File: config.mk
export PLATFORM = ihp-sg13g2
export DESIGN_NAME = spi_rx_deserializer
export DESIGN_NICKNAME = d
export VERILOG_FILES = /design/src/rtl/spi_pkg.sv /design/src/rtl/spi_sync_edge.sv /design/src/rtl/spi_rx_deserializer.sv
export SDC_FILE = /design/constraint.sdc
export NUM_CORES = 1
export LEC_CHECK = 0
export BUFFER_PORTS_ARGS = -buffer_cell sg13g2_buf_2
export CORE_AREA = 24 24 123 126
export CTS_CLUSTER_SIZE = 8
export DETAILED_ROUTE_END_ITERATION = 8
export DIE_AREA = 0 0 147 150
export SLEW_MARGIN = 25
export SYNTH_ARGS = -nofsm -noshare
export SYNTH_HDL_FRONTEND = slang
export SYNTH_HIERARCHICAL = 1
export SYNTH_SLANG_ARGS = --single-unit
File: constraint.sdc
create_clock -name clk_100 -period 2.34 [get_ports clk_100]
set_clock_uncertainty 0.05 [all_clocks]
set_input_delay 0.234 -clock clk_100 [delete_from_list [all_inputs] [get_ports clk_100]]
set_output_delay 0.234 -clock clk_100 [all_outputs]
set_load 0.02 [all_outputs]
File: src/rtl/spi_pkg.sv
//==============================================================================
// Module      : spi_pkg
// Description : Shared types and constants for the SPI receive path.
// Revision    : 1.0 - initial release
//==============================================================================
`default_nettype none

package spi_pkg;

    typedef enum logic {
        IDLE  = 1'b0,
        SHIFT = 1'b1
    } spi_rx_state_t;

    localparam logic [1:0] SPI_MODE0 = 2'b00;

endpackage : spi_pkg

`default_nettype wire

File: src/rtl/spi_sync_edge.sv
//==============================================================================
// Module      : spi_sync_edge
// Description : Multi-flop synchronizer with rise/fall detection on the synced level.
// Revision    : 1.0 - initial release
//==============================================================================
`default_nettype none

module spi_sync_edge #(
    parameter int   STAGES    = 2,
    parameter logic RESET_VAL = 1'b0
) (
    input  logic clk,
    input  logic a_rst_n,
    input  logic din,
    output logic dout,
    output logic rise,
    output logic fall
);

    logic [STAGES-1:0] r_sync;
    logic              r_prev;

    // r_prev resets to the same level as the chain so reset release never fakes an edge
    always_ff @(posedge clk or negedge a_rst_n) begin
        if (!a_rst_n) begin
            r_sync <= {STAGES{RESET_VAL}};
            r_prev <= RESET_VAL;
        end else begin
            r_sync <= {r_sync[STAGES-2:0], din};
            r_prev <= r_sync[STAGES-1];
        end
    end

    assign dout = r_sync[STAGES-1];
    assign rise =  r_sync[STAGES-1] & ~r_prev;
    assign fall = ~r_sync[STAGES-1] &  r_prev;

endmodule : spi_sync_edge

`default_nettype wire

File: src/rtl/spi_rx_deserializer.sv
//==============================================================================
// Module      : spi_rx_deserializer
// Description : Mode-0 SPI slave receiver, oversampled in clk_100, valid/ready out.
// Revision    : 1.0 - initial release
//==============================================================================
`default_nettype none

module spi_rx_deserializer
    import spi_pkg::*;
#(
    parameter int P_DATA_WIDTH  = 8,
    parameter int P_SYNC_STAGES = 2,
    parameter bit P_MSB_FIRST   = 1'b1
) (
    input  logic                    clk_100,
    input  logic                    a_rst_n,
    input  logic                    spi_sclk,
    input  logic                    spi_cs_n,
    input  logic                    spi_mosi,
    input  logic                    ready,
    output logic                    valid,
    output logic [P_DATA_WIDTH-1:0] data,
    output logic                    busy,
    output logic                    overrun,
    output logic                    frame_err
);

    localparam int                 c_cnt_w = $clog2(P_DATA_WIDTH + 1);
    localparam logic [c_cnt_w-1:0] c_last  = c_cnt_w'(P_DATA_WIDTH - 1);

    logic w_sclk_rise;
    logic w_cs_rise;
    logic w_cs_fall;
    logic w_mosi;
    logic w_unused_sclk_lvl;
    logic w_unused_sclk_fall;
    logic w_unused_cs_lvl;

    logic [P_SYNC_STAGES-1:0] r_mosi_sync;
    spi_rx_state_t            r_state;
    logic [c_cnt_w-1:0]       r_bit_cnt;
    logic [P_DATA_WIDTH-1:0]  r_shift;
    logic [P_DATA_WIDTH-1:0]  w_shift_next;
    logic                     r_word_done;
    logic                     r_frame_err;
    logic                     r_valid;
    logic [P_DATA_WIDTH-1:0]  r_data;
    logic                     r_overrun;

    spi_sync_edge #(
        .STAGES    (P_SYNC_STAGES),
        .RESET_VAL (1'b0)
    ) u_sclk_sync (
        .clk     (clk_100),
        .a_rst_n (a_rst_n),
        .din     (spi_sclk),
        .dout    (w_unused_sclk_lvl),
        .rise    (w_sclk_rise),
        .fall    (w_unused_sclk_fall)
    );

    spi_sync_edge #(
        .STAGES    (P_SYNC_STAGES),
        .RESET_VAL (1'b1)
    ) u_cs_sync (
        .clk     (clk_100),
        .a_rst_n (a_rst_n),
        .din     (spi_cs_n),
        .dout    (w_unused_cs_lvl),
        .rise    (w_cs_rise),
        .fall    (w_cs_fall)
    );

    // Same depth as the sclk chain so mosi is read in step with the detected edge
    always_ff @(posedge clk_100 or negedge a_rst_n) begin
        if (!a_rst_n) begin
            r_mosi_sync <= '0;
        end else begin
            r_mosi_sync <= {r_mosi_sync[P_SYNC_STAGES-2:0], spi_mosi};
        end
    end

    assign w_mosi = r_mosi_sync[P_SYNC_STAGES-1];

    generate
        if (P_MSB_FIRST) begin : g_msb_first
            assign w_shift_next = {r_shift[P_DATA_WIDTH-2:0], w_mosi};
        end else begin : g_lsb_first
            assign w_shift_next = {w_mosi, r_shift[P_DATA_WIDTH-1:1]};
        end
    endgenerate

    always_ff @(posedge clk_100 or negedge a_rst_n) begin
        if (!a_rst_n) begin
            r_state     <= IDLE;
            r_bit_cnt   <= '0;
            r_shift     <= '0;
            r_word_done <= 1'b0;
            r_frame_err <= 1'b0;
        end else begin
            r_word_done <= 1'b0;
            r_frame_err <= 1'b0;
            case (r_state)
                IDLE: begin
                    if (w_cs_fall) begin
                        r_state   <= SHIFT;
                        r_bit_cnt <= '0;
                        r_shift   <= '0;
                    end
                end
                SHIFT: begin
                    // Deselect wins over a coincident clock edge; that bit is dropped
                    if (w_cs_rise) begin
                        r_state     <= IDLE;
                        r_bit_cnt   <= '0;
                        r_frame_err <= (r_bit_cnt != '0);
                    end else if (w_sclk_rise) begin
                        r_shift <= w_shift_next;
                        if (r_bit_cnt == c_last) begin
                            r_bit_cnt   <= '0;
                            r_word_done <= 1'b1;
                        end else begin
                            r_bit_cnt <= r_bit_cnt + c_cnt_w'(1);
                        end
                    end
                end
                default: r_state <= IDLE;
            endcase
        end
    end

    // r_shift is stable while r_word_done is high: the next sclk edge is several cycles away
    always_ff @(posedge clk_100 or negedge a_rst_n) begin
        if (!a_rst_n) begin
            r_valid   <= 1'b0;
            r_data    <= '0;
            r_overrun <= 1'b0;
        end else begin
            r_overrun <= 1'b0;
            if (r_word_done) begin
                if (!r_valid || ready) begin
                    r_data  <= r_shift;
                    r_valid <= 1'b1;
                end else begin
                    r_overrun <= 1'b1;
                end
            end else if (r_valid && ready) begin
                r_valid <= 1'b0;
            end
        end
    end

    assign valid     = r_valid;
    assign data      = r_data;
    assign overrun   = r_overrun;
    assign frame_err = r_frame_err;
    assign busy      = (r_state == SHIFT);

endmodule : spi_rx_deserializer

`default_nettype wire
File: ihp-sg13g2_excerpts/config.mk
# From ihp-sg13g2/config.mk (excerpt)
# The design's config.mk overrides what is set with ?=.
export DONT_USE_CELLS += \
sg13g2_lgcp_1 \
sg13g2_sighold \
sg13g2_slgcp_1 \
sg13g2_dfrbp_2
export MIN_ROUTING_LAYER    ?= Metal2
export MAX_ROUTING_LAYER    ?= Metal5
File: ihp-sg13g2_excerpts/tech.lef
# From ihp-sg13g2/lef/sg13g2_tech.lef (excerpt)
LAYER Metal1
  TYPE ROUTING ;
  DIRECTION HORIZONTAL ;
  PITCH 0.42 ;
  WIDTH 0.16 ;
END Metal1
LAYER Metal2
  TYPE ROUTING ;
  DIRECTION VERTICAL ;
  PITCH 0.48 ;
  WIDTH 0.20 ;
END Metal2
LAYER Metal3
  TYPE ROUTING ;
  DIRECTION HORIZONTAL ;
  PITCH 0.42 ;
  WIDTH 0.20 ;
END Metal3
LAYER Metal4
  TYPE ROUTING ;
  DIRECTION VERTICAL ;
  PITCH 0.48 ;
  WIDTH 0.20 ;
END Metal4
LAYER Metal5
  TYPE ROUTING ;
  DIRECTION HORIZONTAL ;
  PITCH 0.42 ;
  WIDTH 0.20 ;
END Metal5
# From ihp-sg13g2/lef/sg13g2_stdcell.lef (excerpt)
SITE CoreSite
  CLASS CORE ;
  SIZE 0.48 BY 3.78 ;
END CoreSite
File: ihp-sg13g2_excerpts/setRC.tcl
# From ihp-sg13g2/setRC.tcl (excerpt)
# Resistance in kohm and capacitance in pF, per um of wire. Final timing uses extracted values instead.
set_layer_rc -layer Metal2 -resistance 2.53519E-03 -capacitance 1.69121E-04
set_layer_rc -layer Metal3 -resistance 1.54329E-03 -capacitance 1.82832E-04
set_layer_rc -layer Metal4 -resistance 6.31424E-04 -capacitance 1.66454E-04
set_layer_rc -layer Metal5 -resistance 6.84051E-04 -capacitance 8.57431E-05
set_wire_rc -signal -resistance 2.07259E-03 -capacitance 1.73072E-04
set_wire_rc -clock -resistance 2.48603E-03 -capacitance 1.44812E-04
File: ihp-sg13g2_excerpts/cells.lib
/* An excerpt, not the whole library; the values are those that the flow read. It holds, for a
   selection of cell families, the type with the most instances after synthesis of the first run.
   Some cells of the worst setup path after synthesis of the first run are included. Delay tables
   are given for some arcs of that path, cut to the rows and columns near its slews and loads. Where
   several tables fit an arc's edges, the slowest sets its delay; tables that set no delay on this
   path are left out. Other cells, attributes and tables are omitted. */
/* ihp-sg13g2/lib/sg13g2_stdcell_typ_1p20V_25C.lib */
library (sg13g2_stdcell_typ_1p20V_25C) {
  delay_model : table_lookup;
  capacitive_load_unit (1,pf);
  leakage_power_unit : "1pW";
  time_unit : "1ns";
  voltage_unit : "1V";
  nom_temperature : 25;
  nom_voltage : 1.2;
  operating_conditions (sg13g2_stdcell_typ_1p20V_25C) {
    process : 1;
    temperature : 25;
    voltage : 1.2;
  }
  lu_table_template (TIMING_DELAY_7x7ds1) {
    variable_1 : input_net_transition;
    variable_2 : total_output_net_capacitance;
  }
  cell (sg13g2_buf_1) {
    area : 7.2576;
    pin (X) {
      direction : "output";
      function : "A";
      timing () {
        related_pin : "A";
        timing_sense : positive_unate;
        timing_type : combinational;
        cell_rise (TIMING_DELAY_7x7ds1) {
          index_1 ("0.0966, 0.174");
          index_2 ("0.001, 0.0234, 0.039, 0.0648");
          values ( \
            "0.0829743, 0.149228, 0.192875, 0.26469", \
            "0.103788, 0.170779, 0.214343, 0.286279" \
          );
        }
      }
    }
    pin (A) {
      direction : "input";
      capacitance : 0.00226339;
      rise_capacitance : 0.00229273;
      fall_capacitance : 0.00223405;
    }
  }
  cell (sg13g2_dfrbpq_1) {
    area : 48.9888;
    cell_leakage_power : 510.516;
    pin (Q) {
      direction : "output";
      function : "IQ";
      timing () {
        related_pin : "CLK";
        timing_sense : non_unate;
        timing_type : rising_edge;
        cell_rise (TIMING_DELAY_7x7ds1) {
          index_1 ("0.0186, 0.0966");
          index_2 ("0.001, 0.0234, 0.039");
          values ( \
            "0.156312, 0.221556, 0.264872", \
            "0.193883, 0.259702, 0.303134" \
          );
        }
      }
    }
    pin (CLK) {
      direction : "input";
      capacitance : 0.00276968;
      rise_capacitance : 0.00296935;
      fall_capacitance : 0.00253673;
    }
    pin (D) {
      direction : "input";
      capacitance : 0.00141962;
      rise_capacitance : 0.00140953;
      fall_capacitance : 0.00142972;
    }
    pin (RESET_B) {
      direction : "input";
      capacitance : 0.00508666;
      rise_capacitance : 0.00509659;
      fall_capacitance : 0.00507838;
    }
    ff (IQ,IQN) {
      clear : "RESET_B'";
      clocked_on : "CLK";
      next_state : "D";
    }
  }
  cell (sg13g2_inv_1) {
    area : 5.4432;
    cell_leakage_power : 63.0032;
    pin (Y) {
      direction : "output";
      function : "!(A)";
    }
    pin (A) {
      direction : "input";
      capacitance : 0.00286745;
      rise_capacitance : 0.0029192;
      fall_capacitance : 0.00281571;
    }
  }
  cell (sg13g2_mux2_1) {
    area : 18.144;
    cell_leakage_power : 246.339;
    pin (X) {
      direction : "output";
      function : "(!S*A0)+(S*A1)";
    }
    pin (A0) {
      direction : "input";
      capacitance : 0.00278055;
      rise_capacitance : 0.00282301;
      fall_capacitance : 0.00273808;
    }
    pin (A1) {
      direction : "input";
      capacitance : 0.00288461;
      rise_capacitance : 0.0029269;
      fall_capacitance : 0.00284232;
    }
    pin (S) {
      direction : "input";
      capacitance : 0.00505031;
      rise_capacitance : 0.00509659;
      fall_capacitance : 0.00500403;
    }
  }
  cell (sg13g2_nand4_1) {
    area : 10.8864;
    cell_leakage_power : 91.5718;
    pin (Y) {
      direction : "output";
      function : "!(A*B*C*D)";
      timing () {
        related_pin : "C";
        timing_sense : negative_unate;
        timing_type : combinational;
        cell_fall (TIMING_DELAY_7x7ds1) {
          index_1 ("0.0186, 0.0966, 0.174");
          index_2 ("0.001, 0.0234");
          values ( \
            "0.0791897, 0.257114", \
            "0.10484, 0.287102", \
            "0.122763, 0.31317" \
          );
        }
      }
    }
    pin (A) {
      direction : "input";
      capacitance : 0.00287103;
      rise_capacitance : 0.00290247;
      fall_capacitance : 0.00283958;
    }
    pin (B) {
      direction : "input";
      capacitance : 0.00301034;
      rise_capacitance : 0.00310698;
      fall_capacitance : 0.00291369;
    }
    pin (C) {
      direction : "input";
      capacitance : 0.00302907;
      rise_capacitance : 0.00313842;
      fall_capacitance : 0.00291972;
    }
    pin (D) {
      direction : "input";
      capacitance : 0.00299934;
      rise_capacitance : 0.00312127;
      fall_capacitance : 0.00287742;
    }
  }
  cell (sg13g2_nor2b_1) {
    area : 9.072;
    pin (Y) {
      direction : "output";
      function : "!(A+!B_N)";
      timing () {
        related_pin : "B_N";
        timing_sense : positive_unate;
        timing_type : combinational;
        cell_rise (TIMING_DELAY_7x7ds1) {
          index_1 ("0.0186, 0.0966");
          index_2 ("0.001, 0.0234, 0.039");
          values ( \
            "0.0718906, 0.203199, 0.292994", \
            "0.105429, 0.236985, 0.327056" \
          );
        }
      }
    }
    pin (A) {
      direction : "input";
      capacitance : 0.00292348;
      rise_capacitance : 0.00299738;
      fall_capacitance : 0.00284958;
    }
    pin (B_N) {
      direction : "input";
      capacitance : 0.00226593;
      rise_capacitance : 0.00229613;
      fall_capacitance : 0.00223574;
    }
  }
  cell (sg13g2_o21ai_1) {
    area : 9.072;
    cell_leakage_power : 126.64;
    pin (Y) {
      direction : "output";
      function : "!((A1+A2)*B1)";
      timing () {
        related_pin : "B1";
        timing_sense : negative_unate;
        timing_type : combinational;
        when : "(!A1 * A2)";
        cell_rise (TIMING_DELAY_7x7ds1) {
          index_1 ("0.0186, 0.0966");
          index_2 ("0.001, 0.0234");
          values ( \
            "0.0262113, 0.103863", \
            "0.049992, 0.147256" \
          );
        }
      }
    }
    pin (A1) {
      direction : "input";
      capacitance : 0.00337155;
      rise_capacitance : 0.00346418;
      fall_capacitance : 0.00327892;
    }
    pin (A2) {
      direction : "input";
      capacitance : 0.0033406;
      rise_capacitance : 0.00352754;
      fall_capacitance : 0.00315366;
    }
    pin (B1) {
      direction : "input";
      capacitance : 0.00320963;
      rise_capacitance : 0.00329962;
      fall_capacitance : 0.00311964;
    }
  }
}
After elaboration in Yosys (flattened, before gate mapping). Index checks and enable logic that the tools add are counted.

Flip-flop bits (word level): 33. Word-level logic and storage cells: 59. Input bits: 6. Output and inout bits: 12.

Equal/unequal tests: 6. Mux-type cells: 23. Reduce and logical (&&, ||, !) cells: 9. $add $sub $neg: 1. Bitwise gates (word level): 7.

Operator list (number): $mux 8 (3); $mux 4 (4); $pmux 8 s2 (1); $mux 1 (13); $pmux 4 s2 (1); $ne 2x1->1 const B (3); $reduce_and 2->1 (3); $add 4x1->4 const B (1); $eq 4x3->1 const B (1); $not 1->1 (4); $reduce_bool 4->1 (1); $and 1x1->1 (3); $ne 3x1->1 const B (1); $reduce_and 3->1 (1); $ne 2x2->1 const B (1); $pmux 1 s2 (1); $reduce_bool 2->1 (1); $logic_and 1x1->1 (1); $logic_not 1->1 (1); $logic_or 1x1->1 (1).

Longest topological paths before layout. Gate-level depths: netlist of the first run.

Word-level depth: 5. Mapped depth: 5. Gate-level depth less buffers: 4.

Hierarchy. Netlist of the first run, hierarchy kept.

By module, submodules not included: spi_rx_deserializer (seq. area each 1322.7 um^2, cells each 95, area an instance 2013.9 um^2, times used 1); spi_sync_edge (u_cs_sync) (seq. area each 147.0 um^2, cells each 7, area an instance 183.3 um^2, times used 1); spi_sync_edge (u_sclk_sync) (seq. area each 147.0 um^2, cells each 5, area an instance 165.1 um^2, times used 1).

Worst setup path before layout of the first run. OpenSTA, ideal clock, no wires.

Kind: register to register. Start: reg u_sclk_sync.r_sync[1]. End: reg r_bit_cnt[1]. Stages on the path, launching flop included: 5. Setup slack: 1.454 ns. Data arrival time: 0.709 ns. Clock period less this slack: 0.886 ns. Setup time: 0.127 ns. Path through: dfrbpq_1 nor2b_1 buf_1 nand4_1 o21ai_1.

Cells in the longest elaborated chain, start to end: 3.

RTL lines: start: declaration (line spi_sync_edge.sv:20) `logic [STAGES-1:0] r_sync;`; start signal: assignment (line spi_sync_edge.sv:26) `r_sync <= {STAGES{RESET_VAL}};`; start signal: assignment (line spi_sync_edge.sv:29) `r_sync <= {r_sync[STAGES-2:0], din};`; $and 1x1->1 (line spi_sync_edge.sv:35) `assign rise = r_sync[STAGES-1] & ~r_prev;`; named net w_sclk_rise (line spi_rx_deserializer.sv:31) `logic w_sclk_rise;`; $ne 3x1->1 (no source line); $reduce_and 2->1 (no source line); end signal: assignment (line spi_rx_deserializer.sv:123) `r_bit_cnt <= r_bit_cnt + c_cnt_w'(1);`; end: declaration (line spi_rx_deserializer.sv:41) `logic [c_cnt_w-1:0] r_bit_cnt;`.

The timed path passes the listed nets, and every way through them passes these cells. A chain may end at the register's enable or synchronous reset.

Worst setup path after layout of the first run.
Start: reg u_sclk_sync.r_sync[1]. End: reg r_shift[0].

Cells in the longest elaborated chain, start to end: 3.

RTL lines: $and 1x1->1 (line spi_sync_edge.sv:35); named net w_sclk_rise (line spi_rx_deserializer.sv:31); $ne 2x1->1 (no source line); $reduce_and 3->1 (no source line); end signal: assignment (line spi_rx_deserializer.sv:118) `r_shift <= w_shift_next;`; end: declaration (line spi_rx_deserializer.sv:42) `logic [P_DATA_WIDTH-1:0] r_shift;`.

The timed path passes the listed nets, and every way through them passes these cells.

Cells and area after synthesis of the first run, for the excerpt's cell types.
Instances and area: dfrbpq_1 (number 33, total area 1616.6 um^2); inv_1 (number 15, total area 81.6 um^2); nand4_1 (number 11, total area 119.8 um^2); o21ai_1 (number 11, total area 99.8 um^2); mux2_1 (number 8, total area 145.2 um^2); nor2b_1 (number 5, total area 45.4 um^2); buf_1 (number 1, total area 7.3 um^2); types not in the excerpt (13) (number 23, total area 246.7 um^2); all cells (number 107, total area 2362.3 um^2).

Worst setup path after synthesis of the first run, arc by arc. OpenSTA, ideal clock, no wires.

Kind: register to register. Clock arrival at the launching flip-flop: 0.0000 ns.

Arc by arc: dfrbpq_1 (timing arc CLK->Q, edge in and out rise->rise, slew at the input 0.0000 ns, fanout 3, load capacitance 0.0067 pF, arc delay 0.1639 ns); nor2b_1 (timing arc B_N->Y, edge in and out rise->rise, slew at the input 0.0390 ns, fanout 6, load capacitance 0.0174 pF, arc delay 0.1771 ns); buf_1 (timing arc A->X, edge in and out rise->rise, slew at the input 0.1603 ns, fanout 10, load capacitance 0.0313 pF, arc delay 0.1889 ns); nand4_1 (timing arc C->Y, edge in and out rise->fall, slew at the input 0.1361 ns, fanout 1, load capacitance 0.0031 pF, arc delay 0.1316 ns); o21ai_1 (timing arc B1->Y, edge in and out fall->rise, slew at the input 0.0817 ns, fanout 1, load capacitance 0.0014 pF, arc delay 0.0472 ns).

Data arrival time: 0.7087 ns. Required time: 2.1625 ns. Setup slack: 1.4538 ns.

==> results of run 1 <==
## flip-flops by register name (all words and copies together), names as in the netlist
name / cells
u_cs_sync/r_sync: 2
valid: 1
frame_err: 1
overrun: 1
busy: 1
u_sclk_sync/r_sync: 2
u_sclk_sync/r_prev: 1
r_bit_cnt: 4
u_cs_sync/r_prev: 1
r_shift: 8
r_word_done: 1
r_mosi_sync: 2
data: 8
## per-layer routing
| layer | global-route usage | up-vias |
|---|---|---|
| Metal5 | 0 | - |
| Metal4 | 0 | 0 |
| Metal3 | 0.0411 | 20 |
| Metal2 | 0.0498 | 325 |
| Metal1 | - | 455 |
## where the power goes
part | internal (W) | switching, W
Sequential | 0.000789 | 0.0000129
Clock | 0.000149 | 0.000132
Combinational | 0.0000238 | 0.0000401
## cell usage in the layout (no fill, tap or decap)
| cell | instances |
|---|---|
| nand2_2 | 1 |
| nand2b_1 | 1 |
| nor4_1 | 1 |
| dfrbpq_1 | 33 |
| nand3_1 | 1 |
| a22oi_1 | 1 |
| o21ai_1 | 11 |
| nor2_1 | 4 |
| a21oi_1 | 3 |
| a21o_2 | 1 |
| nand4_1 | 11 |
| nor3_1 | 1 |
| nor2b_1 | 4 |
| inv_1 | 21 |
| buf_1 | 8 |
| nor2b_2 | 3 |
| buf_2 | 17 |
| nand2_1 | 3 |
| mux2_1 | 8 |
| buf_4 | 9 |
## final timing paths
path	slack, ns	startpoint	to	depth (start not counted)
setup / recovery	1.24	u_sclk_sync/r_sync[1]	r_shift[0]	4
hold / removal	0.06	spi_sclk	u_sclk_sync/r_sync[0]	1
setup reg to reg	1.24	u_sclk_sync/r_sync[1]	r_shift[0]	4
hold reg to reg	0.14	u_sclk_sync/r_sync[0]	u_sclk_sync/r_sync[1]	0
max in group asynchronous	1.54	a_rst_n	r_shift[7]	3
min in group asynchronous	0.17	a_rst_n	data[0]	1
## area by class of cell
type                            instances  area, sq um
Fill cell                             652         7050
Sequential cell                        33         1620
Multi-Input combinational cell         54          591
Timing Repair Buffer                   25          212
Clock buffer                            9          131
Inverter                               14         76.2
Clock inverter                          7         38.1
## stage by stage
step                cells  worst slack, ns  hold WS [ns]
floorplan             105             1.47         0.134
global placement      126             1.29         0.134
detailed placement    126             1.26         0.134
CTS                   142             1.26        0.0455
global route          142             1.17        0.0286
finish                142             1.24        0.0555
==> flow_summary.yaml, run 1 <==
placed_design:
  place_area_sq_um: 2500
  place_congestion: 0.480
  port_buffers: 17
  hpwl_um: 2370
floorplan:
  die-width_um: 147
  fp.dieH_um: 150
  coreArea_sq_um: 9720
  start_util: 0.242
  nWellTaps: 0
  num_rows: 26
  pin_count: 18
  die_area_sq_um: 22100
critical_path:
  crit_buf_inv: 1
  crit_slowest_cell: "nor2b_1"
  path_max_fanout: 8
  critical-path-max-stage-delay_ns: 0.26
  end_kind: "register"
  startpoint_type: "register"
  crit_arrival_ns: 1.15
  critPathKind: "register to register"
  crit_required_ns: 2.39
  crit_family: "compound AO/OA/AOI/OAI gates"
  path_cells: "nor2b_1 > buf_1 > a21o_2 > o21ai_1"
synthesis:
  syn_area_per_cell_sq_um: 22.4
  yosysWarnings: 5
  netlist_instances: 105
  synth_area_sq_um: 2350
  synth_nets: 111
route:
  ant_nets: 0
  top_layer: "Metal4"
  drt-wirelength-per-cell_um: 22.8
  route.layer.metal2.wl_um: 1570
  vias: 800
  drc_errors: 0
  first_pass_iters: 4
  wl_um: 3240
  dr_wl_metal4_um: 60
  wl_metal3_um: 1610
  viasPerCell: 5.63
  drtIter0Drc: 22
timing:
  fin_setup_tns_ns: 0
  slew_headroom: 0.890
  finalSetupViolations: 0
  period_needed_ns: 1.10
  rsz0062_at_grt: "no"
  fmax_mhz: 911
  tightest_slew_ns: 0.275
  drv_fanout: 0
  drv_slew: 0
  hold_viol: 0
  period_share: 0.469
global_route:
  grt_max_degree: 9
  grt_first_pass_wirelength_um: 5070
  grt_usage: 0.0225
  grt_pass1_vias: 793
  antenna_found_initial: 0
  grt_overflow: 0
power:
  peakVddDrop_v: 0.00194
  powerDensity_nw_per_um2: 430
  leakage_nw: 452
  p_total_w: 0.00115
layout:
  fin_area_sq_um: 2670
  final_util: 0.274
  areaGrowthSynthToFinish_pct: 13.5
  drive_above_1_share: 0.218
  layout.nets: 143
  antenna_cells: 0
clocking:
  cts_root_buffer: "buf_4"
  cts_resized: 0
  clockBufferDepth: 2
  cts_buffers: 9
  cts_tree: "done"
  cts_setup_buffers: 0
  cts_htree_levels: 3
  holdBufCountCts: 0
  clk_pin_slew_ns: 0.04
  clock_sinks: 33
  insertion_delay_ns: 0.22
job:
  drv_cap: 0
outcome:
  status: "finished, final reports clean"
worst_hold_path:
  hold_path.class: "primary input to register"
Power figures use the tool's default switching activity.
==> run 2, diff against run 1 <==
==> constraint.sdc (replaced) <==
create_clock -name clk_100 -period 1 [get_ports clk_100]
set_clock_uncertainty 0.05 [all_clocks]
set_input_delay 0.1 -clock clk_100 [delete_from_list [all_inputs] [get_ports clk_100]]
set_output_delay 0.1 -clock clk_100 [all_outputs]
set_load 0.02 [all_outputs]
==> run 2 against run 1 <==
- wire length grew 5.0%
- design area up 3.4%
- global-route usage increased by 0.21 points
- utilization up 0.93 points
- worst hold slack got worse by 0.0092 ns
- critical path depth did not move
- clock-buffer cell count unchanged
- via count fell by 0.88%
- clock power rose by 140%
- largest cell class unchanged
- largest power group unchanged
==> flow_summary.yaml, run 2 (same netlist as run 1, synthesis figures left out) <==
route:
  wl_um: 3400
  drtIter0Drc: 27
  vias: 793
  drc_errors: 0
  ant_nets: 0
  drt-wirelength-per-cell_um: 22.9
  first_pass_iters: 4
  viasPerCell: 5.36
global_route:
  grt_usage: 0.0246
  grt_overflow: 0
  grt_pass1_vias: 875
  grt_max_degree: 9
  antenna_found_initial: 0
  grt_first_pass_wirelength_um: 5570
critical_path:
  crit_required_ns: 1.04
  path_cells: "nor2b_2 > buf_2 > nand4_1 > o21ai_1"
  critical-path-max-stage-delay_ns: 0.23
  crit_end: "r_shift[2]"
  crit_buf_inv: 1
  end_kind: "register"
  path_max_fanout: 7
  reg2reg_to: "r_shift[2]"
  worstSetupPathDepth: 4
  crit_family: "simple AND/OR/NAND/NOR gates"
  startpoint: "busy"
  crit_arrival_ns: 0.94
  startpoint_type: "register"
  r2r_slack_ns: 0.10
  crit_slowest_cell: "dfrbpq_1"
  reg2reg_depth: 4
  critPathKind: "register to register"
  rr_startpoint: "busy"
layout:
  layout.nets: 149
  areaGrowthSynthToFinish_pct: 17.4
  antenna_cells: 0
  final_common_cell: "dfrbpq_1"
  drive_above_1_share: 0.230
  final_cell_mix: "33 x dfrbpq_1, 21 x inv_1, 19 x buf_2"
  fin_area_sq_um: 2760
clocking:
  insertion_delay_ns: 0.22
  cts_buffers: 9
  cts_resized: 0
  clock_sinks: 33
  cts_tree: "done"
  clockBufferDepth: 2
  cts_root_buffer: "buf_4"
  cts_htree_levels: 3
  clk_pin_slew_ns: 0.04
timing:
  hold_viol: 0
  fin_ws_ns: 0.102
  period_needed_ns: 0.898
  rsz0062_at_grt: "no"
  drv_slew: 0
  slew_headroom: 0.913
  fin_setup_tns_ns: 0
  period_share: 0.898
  fmax_mhz: 1110
  drv_fanout: 0
  tightest_slew_ns: 0.217
  finalSetupViolations: 0
  hold_ws_ns: 0.0463
power:
  leakage_nw: 449
  p_total_w: 0.00271
  peakVddDrop_v: 0.00774
  powerDensity_nw_per_um2: 985
floorplan:
  start_util: 0.242
  coreArea_sq_um: 9720
  pin_count: 18
  fp.dieH_um: 150
  die_area_sq_um: 22100
  nWellTaps: 0
  die-width_um: 147
  num_rows: 26
outcome:
  status: "finished, final reports clean"
placed_design:
  place_area_sq_um: 2530
  pre_cts_ws_ns: 0.0949
  place_congestion: 0.483
  hpwl_um: 2480
  port_buffers: 17
worst_hold_path:
  hold_path.class: "primary input to async pin"
job:
  drv_cap: 0
## run 2: worst min path at each step
stage	end	cells after the start	slack, ns
final	busy	1	0.05
after global routing	busy	1	0.04
after CTS	overrun	3	0.04
after detailed placement	u_cs_sync/r_sync[1]	0	0.13
after global placement	u_cs_sync/r_sync[1]	0	0.13
after floorplan	r_mosi_sync[0]	0	0.08
## run 2: report_power, final
group | switching [W] | internal (W)
sequential | 0.0000301 | 0.00185
clock | 0.000318 | 0.000350
combinational | 0.0000998 | 0.0000699
total | 0.000448 | 0.00226
## run 2: layout make-up
cell class	count	area, sq um
clock inverters	7	38.1
fillers	643	6960
clock buffers	9	131
multi-input cells	54	591
inverters	14	76.2
repair buffers	31	303
flip-flops and latches	33	1620
## run 2: through the flow
step           utilization  cells
2_1_floorplan            -    105
3_3_place_gp         0.260    128
3_5_place_dp         0.260    128
4_1_cts              0.283    147
5_1_grt              0.284    148
6_report             0.284    148
## run 2: metal layers
metal / routed length [um] / track usage / part of all wire / up-vias
Metal4: 4 / 0 / 0.0012 / 0
Metal2: 1760 / 0.0581 / 0.52 / 324
Metal3: 1630 / 0.0421 / 0.48 / 2
Metal1: - / - / - / 467
Metal5: 0 / 0 / 0 / -
## run 2: worst reg2reg max path, stage by stage (launching register included)
cell	delay, ns
dfrbpq_1	0.23
nor2b_2	0.17
buf_2	0.13
nand4_1	0.13
o21ai_1	0.06
## run 2: timing repair
action | 4_1_cts | 5_1_grt
endpoints found under the setup margin | 0 | 1
hold buffers | 3 | 0
hold endpoints to repair | 3 | 0
setup buffers | 0 | 1
==> run 3, diff against run 2 <==
==> constraint.sdc (replaced) <==
create_clock -name clk_100 -period 1.1 [get_ports clk_100]
set_clock_uncertainty 0.05 [all_clocks]
set_input_delay 0.11 -clock clk_100 [delete_from_list [all_inputs] [get_ports clk_100]]
set_output_delay 0.11 -clock clk_100 [all_outputs]
set_load 0.02 [all_outputs]
==> run 3 against run 2 <==
- sequential share of layout area increased by 0.19 points
- first-iteration DRC count increased by 33%
- fmax is 8.5% lower
- utilization down 0.093 points
- critical path type unchanged
- critical endpoint is now r_shift[0]
- largest cell class unchanged
==> flow_summary.yaml, run 3 (same netlist as run 1, synthesis figures left out) <==
outcome:
  status: "finished, final reports clean"
floorplan:
  fp.dieH_um: 150
  coreArea_sq_um: 9720
  num_rows: 26
  pin_count: 18
  nWellTaps: 0
  start_util: 0.242
  die_area_sq_um: 22100
  die-width_um: 147
global_route:
  grt_pass1_vias: 857
  grt_overflow: 0
  antenna_found_initial: 0
  grt_usage: 0.0229
  grt_first_pass_wirelength_um: 5150
  grt_max_degree: 9
placed_design:
  port_buffers: 17
  pre_cts_ws_ns: 0.117
  hpwl_um: 2480
  place_congestion: 0.480
layout:
  layout.nets: 148
  final_common_cell: "dfrbpq_1"
  areaGrowthSynthToFinish_pct: 17.0
  final_cell_mix: "33 x dfrbpq_1, 21 x inv_1, 18 x buf_2"
  antenna_cells: 0
  drive_above_1_share: 0.224
  fill_cells: 656
worst_hold_path:
  hold_path.class: "primary input to register"
  hold_depth: 3
  min-delay-start: "ready"
  holdPathEnd: "overrun"
clocking:
  cts_tree: "done"
  cts_root_buffer: "buf_4"
  cts_htree_levels: 3
  clockBufferDepth: 2
  insertion_delay_ns: 0.22
  cts_buffers: 9
  clock_sinks: 33
  clk_pin_slew_ns: 0.04
critical_path:
  crit_required_ns: 1.14
  end_kind: "register"
  rr_startpoint: "u_sclk_sync/r_sync[1]"
  startpoint_type: "register"
  reg2reg_depth: 4
  reg2reg_to: "r_shift[0]"
  crit_arrival_ns: 1.02
  r2r_slack_ns: 0.12
  critPathKind: "register to register"
  path_max_fanout: 8
timing:
  fmax_mhz: 1020
  fin_setup_tns_ns: 0
  period_needed_ns: 0.982
  period_share: 0.892
  rsz0062_at_grt: "no"
  finalSetupViolations: 0
  slew_headroom: 0.878
  hold_ws_ns: 0.0525
  drv_slew: 0
  tightest_slew_ns: 0.307
  drv_fanout: 0
  fin_ws_ns: 0.118
  hold_viol: 0
route:
  drtIter0Drc: 36
  first_pass_iters: 4
  vias: 797
  drt-wirelength-per-cell_um: 23.0
  drc_errors: 0
  ant_nets: 0
  viasPerCell: 5.42
  wl_um: 3380
power:
  powerDensity_nw_per_um2: 898
  leakage_nw: 446
  peakVddDrop_v: 0.00410
job:
  drv_cap: 0
==> run 3: cell types whose count changed in the layout (fill, tap and decap cells not counted) <==
| cell | previous run | this run |
|---|---|---|
| buf_2 | 19 | 18 |
==> run 3: per-layer routing <==
metal   wire [um]  track usage  share of wire  vias to the layer above
Metal4         38            0          0.011                        0
Metal3       1630       0.0423           0.48                        8
Metal5          0            0              0                        -
Metal2       1710       0.0498           0.51                      327
Metal1          -            -              -                      462
==> run 3: what timing repair did <==
item	CTS	global route
hold buffers	3	0
hold endpoints to repair	3	0
gates resized for setup	0	0
setup buffers	0	0
==> run 3: final cells by class <==
type / count / area (sq um) / share of cell area
flip-flops and latches: 33 / 1620 / 0.589
multi-input cells: 54 / 591 / 0.215
repair buffers: 30 / 294 / 0.107
clock buffers: 9 / 131 / 0.0476
inverters: 14 / 76.2 / 0.0277
clock inverters: 7 / 38.1 / 0.0139
==> run 3: per-stage QoR <==
step | util | cell area, sq um | total power [W] | instances
2_1_floorplan | - | 2350 | 0.00183 | 105
3_3_place_gp | 0.260 | 2530 | 0.00186 | 128
3_5_place_dp | 0.260 | 2530 | 0.00187 | 128
4_1_cts | 0.283 | 2750 | 0.00249 | 147
5_1_grt | 0.283 | 2750 | 0.00255 | 147
6_report | 0.283 | 2750 | 0.00247 | 147
==> run 3: worst max path at each step <==
stage,to,start,slack (ns)
2_1_floorplan,r_shift[1],busy,0.23
3_3_place_gp,r_shift[6],u_sclk_sync/r_sync[1],0.15
3_5_place_dp,r_bit_cnt[2],u_sclk_sync/r_sync[1],0.12
4_1_cts,r_shift[0],u_sclk_sync/r_sync[1],0.12
5_1_grt,r_word_done,u_sclk_sync/r_sync[1],0.04
6_report,r_shift[0],u_sclk_sync/r_sync[1],0.12
==> run 3: worst max-delay path: stages, from the launching register on <==
cell and delay [ns]:
dfrbpq_1 0.18, nor2b_1 0.28, buf_8 0.16, nand4_1 0.11, o21ai_1 0.06
==> run 3: power breakdown <==
part           internal, W  switching (W)
combinational    0.0000614      0.0000877
clock             0.000318       0.000294
sequential         0.00168      0.0000286
